<file path="src/rtl/seq_decoder_pkg.sv">
// -----------------------------------------------------------------------------
// seq_decoder_pkg
//
// Purpose:
//   Shared definitions for the sequential one-hot decoder and its helpers:
//   the control state type and the symbolic values of the mode and scan
//   direction inputs.
//
// Contents:
//   state_t      - decoder control state (IDLE, DIRECT, SCAN)
//   MODE_DIRECT  - mode input value selecting direct decode
//   MODE_SCAN    - mode input value selecting free-running scan
//   DIR_UP       - dir input value: scan index increments
//   DIR_DOWN     - dir input value: scan index decrements
// -----------------------------------------------------------------------------
package seq_decoder_pkg;

   typedef enum logic [1:0] {
      IDLE   = 2'd0,
      DIRECT = 2'd1,
      SCAN   = 2'd2
   } state_t;

   localparam logic MODE_DIRECT = 1'b0;
   localparam logic MODE_SCAN   = 1'b1;

   localparam logic DIR_UP      = 1'b0;
   localparam logic DIR_DOWN    = 1'b1;

endpackage : seq_decoder_pkg

</file>
<file path="src/rtl/tick_prescaler.sv">
// -----------------------------------------------------------------------------
// tick_prescaler
//
// Purpose:
//   Free-running DIV_W-bit prescaler. While enabled it counts up every cycle
//   and reports the cycle in which the count equals the terminal value div.
//   In that cycle the count reloads to zero, so one tick period is div+1
//   clock cycles. Meant for reuse by scanners, blinkers and debouncers.
//
// Ports:
//   clk   in   rising-edge clock
//   rst   in   asynchronous active-high reset, clears the count
//   clr   in   synchronous clear; wins over en and suppresses tick
//   en    in   count enable
//   div   in   terminal count (DIV_W bits)
//   tick  out  high in the cycle the count matches div (combinational
//              from the count register and div; the user registers it)
//
// Notes:
//   div may change at any time. It is only consulted at the compare, so a
//   new value takes effect at the next compare. If the count is already
//   above the new div it keeps counting, wraps at 2**DIV_W and then matches.
// -----------------------------------------------------------------------------
module tick_prescaler #(
   parameter int DIV_W = 4
) (
   input  logic             clk,
   input  logic             rst,
   input  logic             clr,
   input  logic             en,
   input  logic [DIV_W-1:0] div,
   output logic             tick
);

   logic [DIV_W-1:0] cnt_q;
   logic [DIV_W-1:0] cnt_d;
   logic             match;

   assign match = (cnt_q == div);
   assign tick  = en & ~clr & match;

   always_comb begin
      cnt_d = cnt_q;
      if (clr) begin
         cnt_d = '0;
      end else if (en) begin
         // The natural DIV_W-bit overflow gives the wrap at 2**DIV_W.
         cnt_d = match ? '0 : cnt_q + DIV_W'(1);
      end
   end

   always_ff @(posedge clk or posedge rst) begin
      if (rst) begin
         cnt_q <= '0;
      end else begin
         cnt_q <= cnt_d;
      end
   end

endmodule : tick_prescaler

</file>
<file path="src/rtl/seq_onehot_decoder.sv">
// -----------------------------------------------------------------------------
// seq_onehot_decoder
//
// Purpose:
//   Registered SEL_W-to-2**SEL_W one-hot decoder with two modes:
//     direct - decodes the external select every cycle (one-cycle latency)
//     scan   - free-runs an internal index over all outputs, advancing once
//              every div+1 cycles, up or down, for digit/row scanning.
//   With ACTIVE_LOW=1 the output is one-cold (selected line 0, others 1).
//
// Ports:
//   clk          in   rising-edge clock
//   rst          in   asynchronous active-high reset
//   en           in   block enable; 0 drives the outputs inactive
//   mode         in   0 = direct decode, 1 = scan
//   sel          in   direct-mode index; start index when scan is entered
//   div          in   scan prescaler terminal count
//   dir          in   scan direction: 0 = increment, 1 = decrement
//   d            out  decoded one-hot / one-cold output (registered)
//   idx          out  index currently driving d (registered)
//   valid        out  1 when d holds a decoded value (registered)
//   tick         out  one-cycle pulse in the cycle d moves to a new scan
//                     index (registered)
//   state_dbg_o  out  current control state (state_t encoding)
//
// Interface timing:
//   There is no handshake. Inputs are sampled on every rising edge and all
//   outputs are registered, so every output reflects the inputs seen at the
//   previous edge and no input reaches an output combinationally.
// -----------------------------------------------------------------------------
module seq_onehot_decoder
   import seq_decoder_pkg::*;
#(
   parameter int SEL_W      = 2,
   parameter int DIV_W      = 4,
   parameter bit ACTIVE_LOW = 1'b0
) (
   input  logic                  clk,
   input  logic                  rst,
   input  logic                  en,
   input  logic                  mode,
   input  logic [SEL_W-1:0]      sel,
   input  logic [DIV_W-1:0]      div,
   input  logic                  dir,
   output logic [(1<<SEL_W)-1:0] d,
   output logic [SEL_W-1:0]      idx,
   output logic                  valid,
   output logic                  tick,
   output logic [1:0]            state_dbg_o
);

   localparam int OUT_N = 1 << SEL_W;

   // XOR mask applied to the raw one-hot value; also the inactive level.
   localparam logic [OUT_N-1:0] POL_MASK = {OUT_N{ACTIVE_LOW}};

   // ---------------------------------------------------------------------------
   // Control state
   // ---------------------------------------------------------------------------
   state_t state_q;
   state_t state_d;

   always_comb begin
      state_d = state_q;
      if (!en) begin
         state_d = IDLE;
      end else if (mode == MODE_SCAN) begin
         state_d = SCAN;
      end else begin
         state_d = DIRECT;
      end
   end

   // Scan continues only when we were already scanning and stay scanning;
   // any other way into SCAN is an entry, which reloads from sel and
   // restarts the prescaler.
   logic scan_hold;
   assign scan_hold = (state_q == SCAN) && (state_d == SCAN);

   // ---------------------------------------------------------------------------
   // Scan prescaler: counts only while scanning continues, cleared otherwise
   // (idle, direct, and the scan entry cycle).
   // ---------------------------------------------------------------------------
   logic presc_tick;

   tick_prescaler #(
      .DIV_W (DIV_W)
   ) u_prescaler (
      .clk  (clk),
      .rst  (rst),
      .clr  (~scan_hold),
      .en   (scan_hold),
      .div  (div),
      .tick (presc_tick)
   );

   // ---------------------------------------------------------------------------
   // Output registers
   // ---------------------------------------------------------------------------
   logic [OUT_N-1:0] d_q, d_d;
   logic [SEL_W-1:0] idx_q, idx_d;
   logic             valid_q, valid_d;
   logic             tick_q, tick_d;

   // OUT_N is exactly 2**SEL_W, so SEL_W-bit wrap is the required modulo.
   logic [SEL_W-1:0] idx_step;
   assign idx_step = (dir == DIR_DOWN) ? idx_q - SEL_W'(1) : idx_q + SEL_W'(1);

   logic [OUT_N-1:0] onehot;

   always_comb begin
      idx_d   = idx_q;
      valid_d = 1'b0;
      tick_d  = 1'b0;
      onehot  = '0;

      unique case (state_d)
         IDLE: begin
            // idx keeps its last value while idle.
            idx_d = idx_q;
         end
         DIRECT: begin
            idx_d   = sel;
            valid_d = 1'b1;
         end
         SCAN: begin
            valid_d = 1'b1;
            if (!scan_hold) begin
               idx_d = sel;
            end else if (presc_tick) begin
               idx_d  = idx_step;
               tick_d = 1'b1;
            end
         end
         default: begin
            idx_d = idx_q;
         end
      endcase

      if (valid_d) begin
         onehot = OUT_N'(1) << idx_d;
      end
      d_d = onehot ^ POL_MASK;
   end

   always_ff @(posedge clk or posedge rst) begin
      if (rst) begin
         state_q <= IDLE;
         d_q     <= POL_MASK;
         idx_q   <= '0;
         valid_q <= 1'b0;
         tick_q  <= 1'b0;
      end else begin
         state_q <= state_d;
         d_q     <= d_d;
         idx_q   <= idx_d;
         valid_q <= valid_d;
         tick_q  <= tick_d;
      end
   end

   assign d           = d_q;
   assign idx         = idx_q;
   assign valid       = valid_q;
   assign tick        = tick_q;
   assign state_dbg_o = state_q;

endmodule : seq_onehot_decoder

</file>
<file path="config.mk">
export PLATFORM = ihp-sg13g2
export DESIGN_NAME = seq_onehot_decoder
export DESIGN_NICKNAME = d
export VERILOG_FILES = /design/src/rtl/seq_decoder_pkg.sv /design/src/rtl/tick_prescaler.sv /design/src/rtl/seq_onehot_decoder.sv
export SDC_FILE = /design/constraint.sdc
export NUM_CORES = 1
export LEC_CHECK = 0
export BUFFER_PORTS_ARGS = -buffer_cell sg13g2_buf_2
export CORE_AREA = 18 18 81 84
export DETAILED_ROUTE_END_ITERATION = 16
export DIE_AREA = 0 0 99 102
export PLACE_DENSITY = 0.59
export SYNTH_ARGS = -nofsm -noshare
export SYNTH_HDL_FRONTEND = slang
export SYNTH_SLANG_ARGS = --single-unit
export TNS_END_PERCENT = 20
</file>
<file path="constraint.sdc">
create_clock -name clk -period 1.1 [get_ports clk]
set_input_delay 0.11 -clock clk [delete_from_list [all_inputs] [get_ports clk]]
set_output_delay 0.11 -clock clk [all_outputs]
set_load 0.05 [all_outputs]
</file>
==> impl_metrics.ini, run 1 <==
[run_status]
status = finished, final reports clean

[logic_synthesis]
synthTopCellsByArea = dfrbpq_1, xnor2_1, nor2_1
ys_types = 20
yosys.area.top_type_share_pct = 58.70
synthCells = 62
ys_ff_latch = 14
syn_avg_cell_area_sq_um = 18.85
syn_nets = 73
synth_seq_area_share_pct = 58.70
synth_ff_type = dfrbpq_1
yosys.area.top_type = dfrbpq_1
syn_area_sq_um = 1168
synth_common_cells = dfrbpq_1, nor2_1, xnor2_1, nand2_1, inv_1
synth.most_common_cell = dfrbpq_1
synth_warnings = 1

[setup_path]
cp_slowest_cell = dfrbpq_2
rr_endpoint = d[3]
endpoint_kind = register
crit_start = u_prescaler.cnt_q[3]
start_kind = register
worstPathRequired_ns = 1.15
cp.arrival_ns = 1.06
rr_worst_depth = 6
critPathKind = register to register
crit_chain = xnor2_1 -> nand4_1 -> buf_2 -> xor2_1 -> a21o_1 -> nor3_1
reg2reg_from = u_prescaler.cnt_q[3]
rrSetupSlack_ns = 0.09
worst_path_largest_cell_delay_ns = 0.21
crit_fanout = 3

[layout]
final_nets = 104
antenna_cells = 0
drive_above_1_share_pct = 34.07
syn_to_final_growth_pct = 22.36

[drt]
vias_per_cell = 5.626
ant_nets = 0
wl_microns = 2069
drc = 0
routedWlPerCell_microns = 22.74
num_vias = 512
drt_iter0_markers = 26
dr.pass1.iters = 4

[clock_tree]
clock-sinks = 14
htree_levels = 1
cts_made_buffers = 3
insertion_delay_ns = 0.17
cts_tree = done
clk_pin_slew_ns = 0.07
postCtsHoldBufs = 0
cts.root.buffer_cell = buf_2
clk_path_buf_depth = 2

[sta]
slew-limit-headroom_pct = 92.12
setup-violations-final = 0
tightestPinTransition_ns = 0.1975
drv_fanout = 0
fin_ws_ns = 0.08932
period_needed_ns = 1.011
rsz0062_at_grt = no
fin_setup_tns_ns = 0
hold_viol_final = 0
fin_crit_sh_pct = 91.88
slew_viol_final = 0
max_freq_mhz = 989.4
fin_skew_ns = 0.001296

[global_routing]
grt_pass1_vias = 527
grt_pass1_wl_microns = 3304
overflow = 0
antenna_found_initial = 0
grt_max_degree = 9
grt_usage_pct = 3.150

[power_and_ir_drop]
p_leak_nw = 165.2
finalPower_mw = 1.001
switching_share_pct = 19.20
power.internal_mw = 0.8083
p_seq_share_pct = 71.8
p_per_area_nw_per_um2 = 699.9
peakVddDrop_v = 0.002547
switchingPower_mw = 0.1921
combinationalPowerShare_pct = 13.0
power_frac_clock_pct = 15.1

[place]
dp_slack_ns = 0.02246
dp_hpwl_microns = 1674
gp_congestion = 0.4673
port_buffers = 20

[die]
rows = 17
dieArea_sq_um = 10100
start_util_pct = 29.14
die_width_microns = 99
die_y_microns = 102
tap_cells = 0
fp.coreArea_sq_um = 4010
pin_count = 21

[flow_run]
max_cap_viol_count = 0

[hold_path]
min_path_type = input port to register
whs_path_depth = 2
min_to = state_dbg_o[0]
worstHoldStart = mode
-- per-stage QoR --
stage | utilization (%) | hold slack [ns] | instance area [sq um] | std cells
2_1_floorplan | - | 0.1422 | 1168 | 62
3_3_place_gp | 34.62 | 0.2491 | 1388 | 87
3_5_place_dp | 34.62 | 0.2550 | 1388 | 87
4_1_cts | 35.52 | 0.06175 | 1424 | 91
5_1_grt | 35.66 | 0.05158 | 1430 | 91
6_report | 35.66 | 0.06450 | 1430 | 91
-- worst max-delay path by stage --
stage | end | slack, ns | cells past startpoint
2_1_floorplan | d[1] | 0.07 | 5
3_3_place_gp | d[1] | 0.07 | 5
3_5_place_dp | d[3] | 0.02 | 5
4_1_cts | d[3] | 0.06 | 6
5_1_grt | d[3] | 0.01 | 6
6_report | d[3] | 0.09 | 6
-- timing repair --
action / CTS / global route
resized for setup: 0 / 3
pin swaps: 0 / 0
endpoints found under the setup margin: 2 / 1
setup buffers: 1 / 0
-- flip-flops by register name (all words and copies together) (netlist names) --
signal and flops:
d 4, u_prescaler.cnt_q 4, idx 2, state_dbg_o 2, tick 1, valid 1
-- placed cells by master (no fill, tap or decap), types with 2 or more instances in the layout --
master | synthesis | routed
nand2b_1 | 2 | 2
buf_1 | 0 | 4
nor2_1 | 10 | 10
o21ai_1 | 2 | 2
nor3_1 | 3 | 3
buf_2 | 0 | 25
nand3_1 | 2 | 2
dfrbpq_1 | 14 | 11
xnor2_1 | 6 | 6
xor2_1 | 3 | 3
inv_1 | 4 | 4
nand4_1 | 2 | 2
dfrbpq_2 | 0 | 3
nand2_1 | 5 | 5
-- routing by layer --
layer	routed length, microns	global-route usage (%)	up-vias	part of all wire [%]
Metal5	0	0	-	0
Metal4	35	0	0	1.7
Metal3	885	4.608	6	43
Metal2	1149	8.369	231	56
Metal1	-	-	275	-
-- power groups by stage --
stage / registers (mW) / clock network (mW) / logic, mW
global placement: 0.732 / 0 / 0.130
finish: 0.719 / 0.151 / 0.130
global route: 0.719 / 0.172 / 0.141
CTS: 0.718 / 0.157 / 0.132
detailed placement: 0.733 / 0 / 0.130
floorplan: 0.770 / 0 / 0.0447
-- layout make-up --
type,instances,area (sq um)
fillers,265,2580
repair buffers,26,228.6
flip-flops and latches,14,691.3
clock buffers,3,27.22
inverters,4,21.77
multi-input cells,44,460.9
-- logic make-up (layout without fill, tap and decap cells) --
| group | Yosys count | count (layout) | share of synthesized area, % |
|---|---|---|---|
| and+or+nand+nor | 29 | 29 | 22.21 |
| xor gates and xnor gates | 9 | 9 | 11.18 |
| DFF | 14 | 14 | 58.70 |
| buffers and inverters | 4 | 33 | 1.863 |
| AOI/OAI and AO/OA | 5 | 5 | 4.345 |
| muxes | 1 | 1 | 1.708 |
-- worst max-delay path, delay by kind of cell (launching register included) --
| family | cells | cell delay (ns) |
|---|---|---|
| xor gates and xnor gates | 2 | 0.20 |
| buffers and inverters | 1 | 0.11 |
| AOI/OAI and AO/OA | 1 | 0.15 |
| DFF | 1 | 0.21 |
| and+or+nand+nor | 2 | 0.20 |
(Power assumes the default switching activity.)
==> run 2: changes to the inputs <==
- ABC_AREA: not set -> 1
- PLACE_DENSITY: 0.59 -> 0.62
==> run 2 against run 1 <==
Clock skew about the same. Global-route usage is 0.052 points higher. Worst setup slack improved by 0.032 ns. Via count rose by 1.2%. Final cell count up 11%. Clock power hardly changed. Non-clock buffer count down 5. Maximum frequency grew 3.3%. Final area increased by 3.7%. Largest cell class unchanged. Largest power group unchanged.
==> impl_metrics.ini, run 2 <==
[run_status]
status = finished, final reports clean

[logic_synthesis]
synth_compound_area_share_pct = 0.8603
synthSimpleGateAreaFrac_pct = 29.21
synth_warnings = 1
syn_area_sq_um = 1261
synthCells = 77
synth.most_common_cell = dfrbpq_1
synthTopCellsByArea = dfrbpq_1, nand2_2, nand2_1
syn_avg_cell_area_sq_um = 16.38
synth_ff_type = dfrbpq_1
yosys.area.top_type_share_pct = 54.39
synth_seq_area_share_pct = 54.39
syn_nets = 88
ys_ff_latch = 14
ys_types = 16
muxShareOfSynthArea_pct = 0
yosys.area.top_type = dfrbpq_1
synth_xor_xnor_area_share_pct = 10.36
synth_comb_area_leader = simple AND/OR/NAND/NOR gates
synth_common_cells = dfrbpq_1, nand2_1, nor2_1, inv_1, nand2_2

[global_routing]
grt_pass1_wl_microns = 3484
antenna_found_initial = 0
overflow = 0
grt_max_degree = 9
grt_pass1_vias = 567
grt_usage_pct = 3.202

[setup_path]
cp_common_cell = nand2_2
crit_fanout = 4
worstPathRequired_ns = 1.16
crit_chain = xnor2_1 -> nand2_2 -> nor2_2 -> nand2_1 -> nand2_2 -> nand2_2 -> nand2_2 -> nand2_2 -> nor2_1
cp_slowest_cell = dfrbpq_1
rrSetupSlack_ns = 0.12
cp.arrival_ns = 1.04
start_kind = register
critPathKind = register to register
endpoint_kind = register
worst_path_largest_cell_delay_ns = 0.25

[die]
dieArea_sq_um = 10100
start_util_pct = 31.45
die_width_microns = 99
tap_cells = 0
die_y_microns = 102
pin_count = 21
fp.coreArea_sq_um = 4010
rows = 17

[sta]
tightestPinTransition_ns = 0.2146
hold_viol_final = 0
period_needed_ns = 0.9787
max_freq_mhz = 1022
fin_setup_tns_ns = 0
fin_ws_ns = 0.1213
rsz0062_at_grt = no
slew_viol_final = 0
drv_fanout = 0
fin_crit_sh_pct = 88.97
slew-limit-headroom_pct = 91.44
setup-violations-final = 0
fin_skew_ns = 0.001536

[clock_tree]
clk_pin_slew_ns = 0.08
cts_tree = done
htree_levels = 1
cts.root.buffer_cell = buf_2
insertion_delay_ns = 0.17
clk_path_buf_depth = 2
clock-sinks = 14
post-cts-setup-buffers = 0
cts_made_buffers = 3

[drt]
routed.top_layer = Metal4
num_vias = 518
ant_nets = 0
metal4RoutedLength_microns = 10
drc = 0
wl_metal2_microns = 1133
routedWlPerCell_microns = 21.16
drt_iter0_markers = 14
dr.pass1.iters = 4
vias_per_cell = 5.129
dr_wl_metal3_microns = 994
wl_microns = 2137

[layout]
stdcell_count = 101
antenna_cells = 0
syn_to_final_growth_pct = 17.55
drive_above_1_share_pct = 37.62
final_nets = 114
mostFrequentLayoutCell = buf_2
most-common-layout-cells = buf_2, dfrbpq_1, nand2_1, nor2_1, inv_1

[place]
gp_congestion = 0.4716
port_buffers = 20
dp_slack_ns = 0.08358
dp_hpwl_microns = 1764
dp.cells = 98

[hold_path]
min_path_type = input port to register

[power_and_ir_drop]
p_per_area_nw_per_um2 = 697.2
p_leak_nw = 162.2
peakVddDrop_v = 0.003557

[flow_run]
max_cap_viol_count = 0
==> run 2: cell count changes after synthesis, moves of 2 or more <==
cell	delta
nand2_2	+8
inv_1	+6
nand2_1	+6
nand3_1	+2
nand4_1	-2
o21ai_1	-2
xnor2_1	-2
xor2_1	+2
==> run 2: layout make-up <==
cell class / instances / area (sq um)
multi-input cells: 52 / 509.8
inverters: 11 / 65.32
flip-flops and latches: 14 / 689.5
repair buffers: 21 / 190.5
clock buffers: 3 / 27.22
fillers: 274 / 2527
==> run 2: kinds of logic after synthesis <==
family / Yosys count
AND/OR/NAND/NOR: 42
XOR/XNOR: 9
flip-flops: 14
AO/OA/AOI/OAI: 1
buffers and inverters: 11
==> run 2: layer usage <==
layer   up-vias  track usage (%)
Metal1      293                -
Metal2      221            7.475
Metal3        4            5.500
Metal4        0                0
Metal5        -                0
==> run 2: through the flow <==
step / power (mW) / util (%) / area (sq um) / hold WS [ns]
2_1_floorplan: 0.8444 / - / 1261 / 0.1422
3_3_place_gp: 0.8942 / 36.20 / 1452 / 0.2564
3_5_place_dp: 0.8969 / 36.20 / 1452 / 0.2613
4_1_cts: 1.044 / 36.88 / 1479 / 0.06329
5_1_grt: 1.071 / 36.97 / 1482 / 0.05396
6_report: 1.033 / 36.97 / 1482 / 0.07244
==> run 2: repair_timing <==
action	CTS	global route
hold buffers	0	0
resized for setup	0	2
endpoints found under the setup margin	0	2
==> run 2: power by group <==
part           switching [mW]  internal, mW  total (mW)
Clock                  0.0981        0.0550       0.153
Combinational           0.101        0.0552       0.156
Sequential             0.0115         0.713       0.724
==> run 2: path summary, 6_finish.rpt <==
check                                      from  cells after the start                    to
hold reg to reg            u_prescaler.cnt_q[0]                      1  u_prescaler.cnt_q[0]
setup / recovery           u_prescaler.cnt_q[1]                      9                  d[1]
setup reg to reg           u_prescaler.cnt_q[1]                      9                  d[1]
hold / removal                               en                      1                 valid
min in group asynchronous                   rst                      2  u_prescaler.cnt_q[0]
max in group asynchronous                   rst                      3        state_dbg_o[0]
==> run 2: critical path, delay by kind of cell, from the launching register on <==
| kind | cells | cell delay, ns |
|---|---|---|
| flip-flops | 1 | 0.25 |
| XOR/XNOR | 1 | 0.12 |
| AND/OR/NAND/NOR | 8 | 0.49 |
==> run 3: changes to the inputs <==
- SYNTH_HIERARCHICAL: not set -> 1
==> run 3 against run 2 <==
The run now ends with setup timing unresolved. Largest power group unchanged. Final cell count rose by 18%. Count of clock-buffer cells in the layout increased by 1. Critical path type unchanged. Die area unchanged. Worst hold slack improved by 0.030 ns. First-iteration DRC count fell by 36%. Synthesized area up 1.6%. Global-route usage grew 0.22 points. Synthesized cell count increased by 1.3%. Sequential power fell by 1%. Worst setup slack worse by 0.17 ns.
==> impl_metrics.ini, run 3 <==
[drt]
dr.pass1.iters = 4
ant_nets = 0
routedWlPerCell_microns = 18.32
drt_iter0_markers = 9
num_vias = 565
vias_per_cell = 4.748
drc = 0
wl_microns = 2180

[sta]
fin_setup_tns_ns = -0.2285
max_freq_mhz = 872.1
slew_viol_final = 0
fin_skew_ns = 0.001554
rsz0062_at_grt = yes
drv_fanout = 0
setup-violations-final = 7
period_needed_ns = 1.147
hold_viol_final = 0
slew-limit-headroom_pct = 93.37
tightestPinTransition_ns = 0.1663
fin_ws_ns = -0.04670
fin_crit_sh_pct = 104.2

[global_routing]
grt_max_degree = 9
use_metal2_pct = 8.369
antenna_found_initial = 0
use_metal3_pct = 5.574
metal4_usage_pct = 0
grt_pass1_wl_microns = 3801
grt_pass1_vias = 645
grt_busiest_layer = Metal2
grt_usage_pct = 3.421
overflow = 0

[flow_run]
max_cap_viol_count = 0

[setup_path]
endpoint_kind = register
rr_endpoint = d[1]
critPathKind = register to register
crit_start = state_dbg_o[0]
reg2reg_from = state_dbg_o[0]
rrSetupSlack_ns = -0.05
worstPathRequired_ns = 1.16
crit_fanout = 4
endpoint = d[1]
cp_common_cell = nand2_2
cp.arrival_ns = 1.21
cp_slowest_cell = dfrbpq_2
start_kind = register
rr_worst_depth = 12
crit_chain = nand2b_2 -> nor2_2 -> inv_2 -> nor3_2 -> inv_2 -> a21oi_2 -> nand3_1 -> nand2_2 -> nand2_2 -> nand2_2 -> nand2_2 -> nor2_1
worst_path_largest_cell_delay_ns = 0.20

[die]
dieArea_sq_um = 10100
fp.coreArea_sq_um = 4010
rows = 17
die_width_microns = 99
pin_count = 21
tap_cells = 0
die_y_microns = 102
start_util_pct = 31.95

[logic_synthesis]
synth_warnings = 4
ys_types = 20
synthTopCellsByArea = dfrbpq_1, xor2_1, nand2_1
yosys.area.top_type = dfrbpq_1
synth_seq_area_share_pct = 53.54
synth.most_common_cell = dfrbpq_1
synthCells = 78
synth_ff_type = dfrbpq_1
syn_nets = 89
synth_common_cells = dfrbpq_1, inv_1, nand2_1
syn_avg_cell_area_sq_um = 16.42
yosys.area.top_type_share_pct = 53.54
syn_area_sq_um = 1281
ys_ff_latch = 14

[clock_tree]
cts.root.buffer_cell = buf_2
cts_tree = done
clk_pin_slew_ns = 0.08
cts_made_buffers = 3
clock-sinks = 14
postCtsHoldBufs = 0
clk_path_buf_depth = 2
htree_levels = 1
insertion_delay_ns = 0.17

[place]
dp_hpwl_microns = 1834
gp_congestion = 0.4851
port_buffers = 20

[hold_path]
min_path_type = input port to register
worstHoldStart = en

[power_and_ir_drop]
peakVddDrop_v = 0.003321
p_leak_nw = 153.3
p_per_area_nw_per_um2 = 600.4

[layout]
drive_above_1_share_pct = 45.38
syn_to_final_growth_pct = 31.16
fin_util_pct = 41.90
mostFrequentLayoutCell = buf_2
final_nets = 131
antenna_cells = 0
most-common-layout-cells = buf_2, buf_1, dfrbpq_1

[run_status]
status = complete, but fails checks
violations = setup timing
## run 3: cell count changes after synthesis, moves of 3 or more
cell and change:
a21oi_1 +6, nor2_1 -5, inv_2 +3, xnor2_1 -3
## run 3: cell type report
cell class | instances | area, sq um
fill | 256 | 2330
sequential | 14 | 691.3
multi-input combinational | 50 | 542.5
timing repair buffer | 37 | 321.1
inverter | 14 | 90.72
clock buffer | 4 | 34.47
## run 3: stage by stage
| step | setup WS (ns) | total power [mW] | area (sq um) | cells | hold WS (ns) |
|---|---|---|---|---|---|
| floorplan | -0.1401 | 0.8049 | 1299 | 78 | 0.1422 |
| global placement | -0.04183 | 0.8512 | 1589 | 113 | 0.2925 |
| detailed placement | -0.07969 | 0.8529 | 1589 | 113 | 0.2945 |
| CTS | -0.05407 | 1.014 | 1638 | 117 | 0.09722 |
| global route | -0.1688 | 1.052 | 1680 | 119 | 0.08801 |
| finish | -0.04670 | 1.009 | 1680 | 119 | 0.1027 |
## run 3: layer usage
metal | share of wire, % | wire length (microns) | up-vias
Metal5 | 0 | 0 | -
Metal4 | 0 | 0 | 0
Metal3 | 42 | 922 | 0
Metal2 | 58 | 1257 | 231
Metal1 | - | - | 334
## run 3: worst max-delay path: cells and delay by family (launching register included)
kind	cells	cell delay, ns
buffers and inverters	2	0.10
flip-flops	1	0.20
AND/OR/NAND/NOR	9	0.68
AO/OA/AOI/OAI	1	0.06
## run 3: worst min-delay path by stage
| stage | slack, ns | cells past startpoint | endpoint |
|---|---|---|---|
| 6_report | 0.10 | 3 | state_dbg_o[1] |
| 5_1_grt | 0.09 | 3 | state_dbg_o[1] |
| 4_1_cts | 0.1 | 3 | state_dbg_o[1] |
| 3_5_place_dp | 0.29 | 3 | state_dbg_o[1] |
| 3_3_place_gp | 0.29 | 3 | state_dbg_o[1] |
| 2_1_floorplan | 0.14 | 0 | valid |
## run 3: power by group
group          internal [mW]  switching (mW)  total, mW
combinational         0.0467          0.0839      0.131
clock                 0.0650          0.0992      0.164
sequential             0.705         0.00897      0.714
## run 3: cell families (layout without fill, tap and decap cells)
| kind of cell | after synthesis | after routing | synth area share [%] |
|---|---|---|---|
| flops | 14 | 14 | 53.54 |
| simple gates | 32 | 32 | 22.66 |
| compound gates | 11 | 11 | 9.065 |
| buf+inv | 14 | 55 | 6.799 |
| xor+xnor | 7 | 7 | 7.932 |
## run 3: timing repair
item	4_1_cts	5_1_grt
setup buffers	0	2
resized for setup	5	6
setup endpoints to repair	7	8
pin swaps	12	4
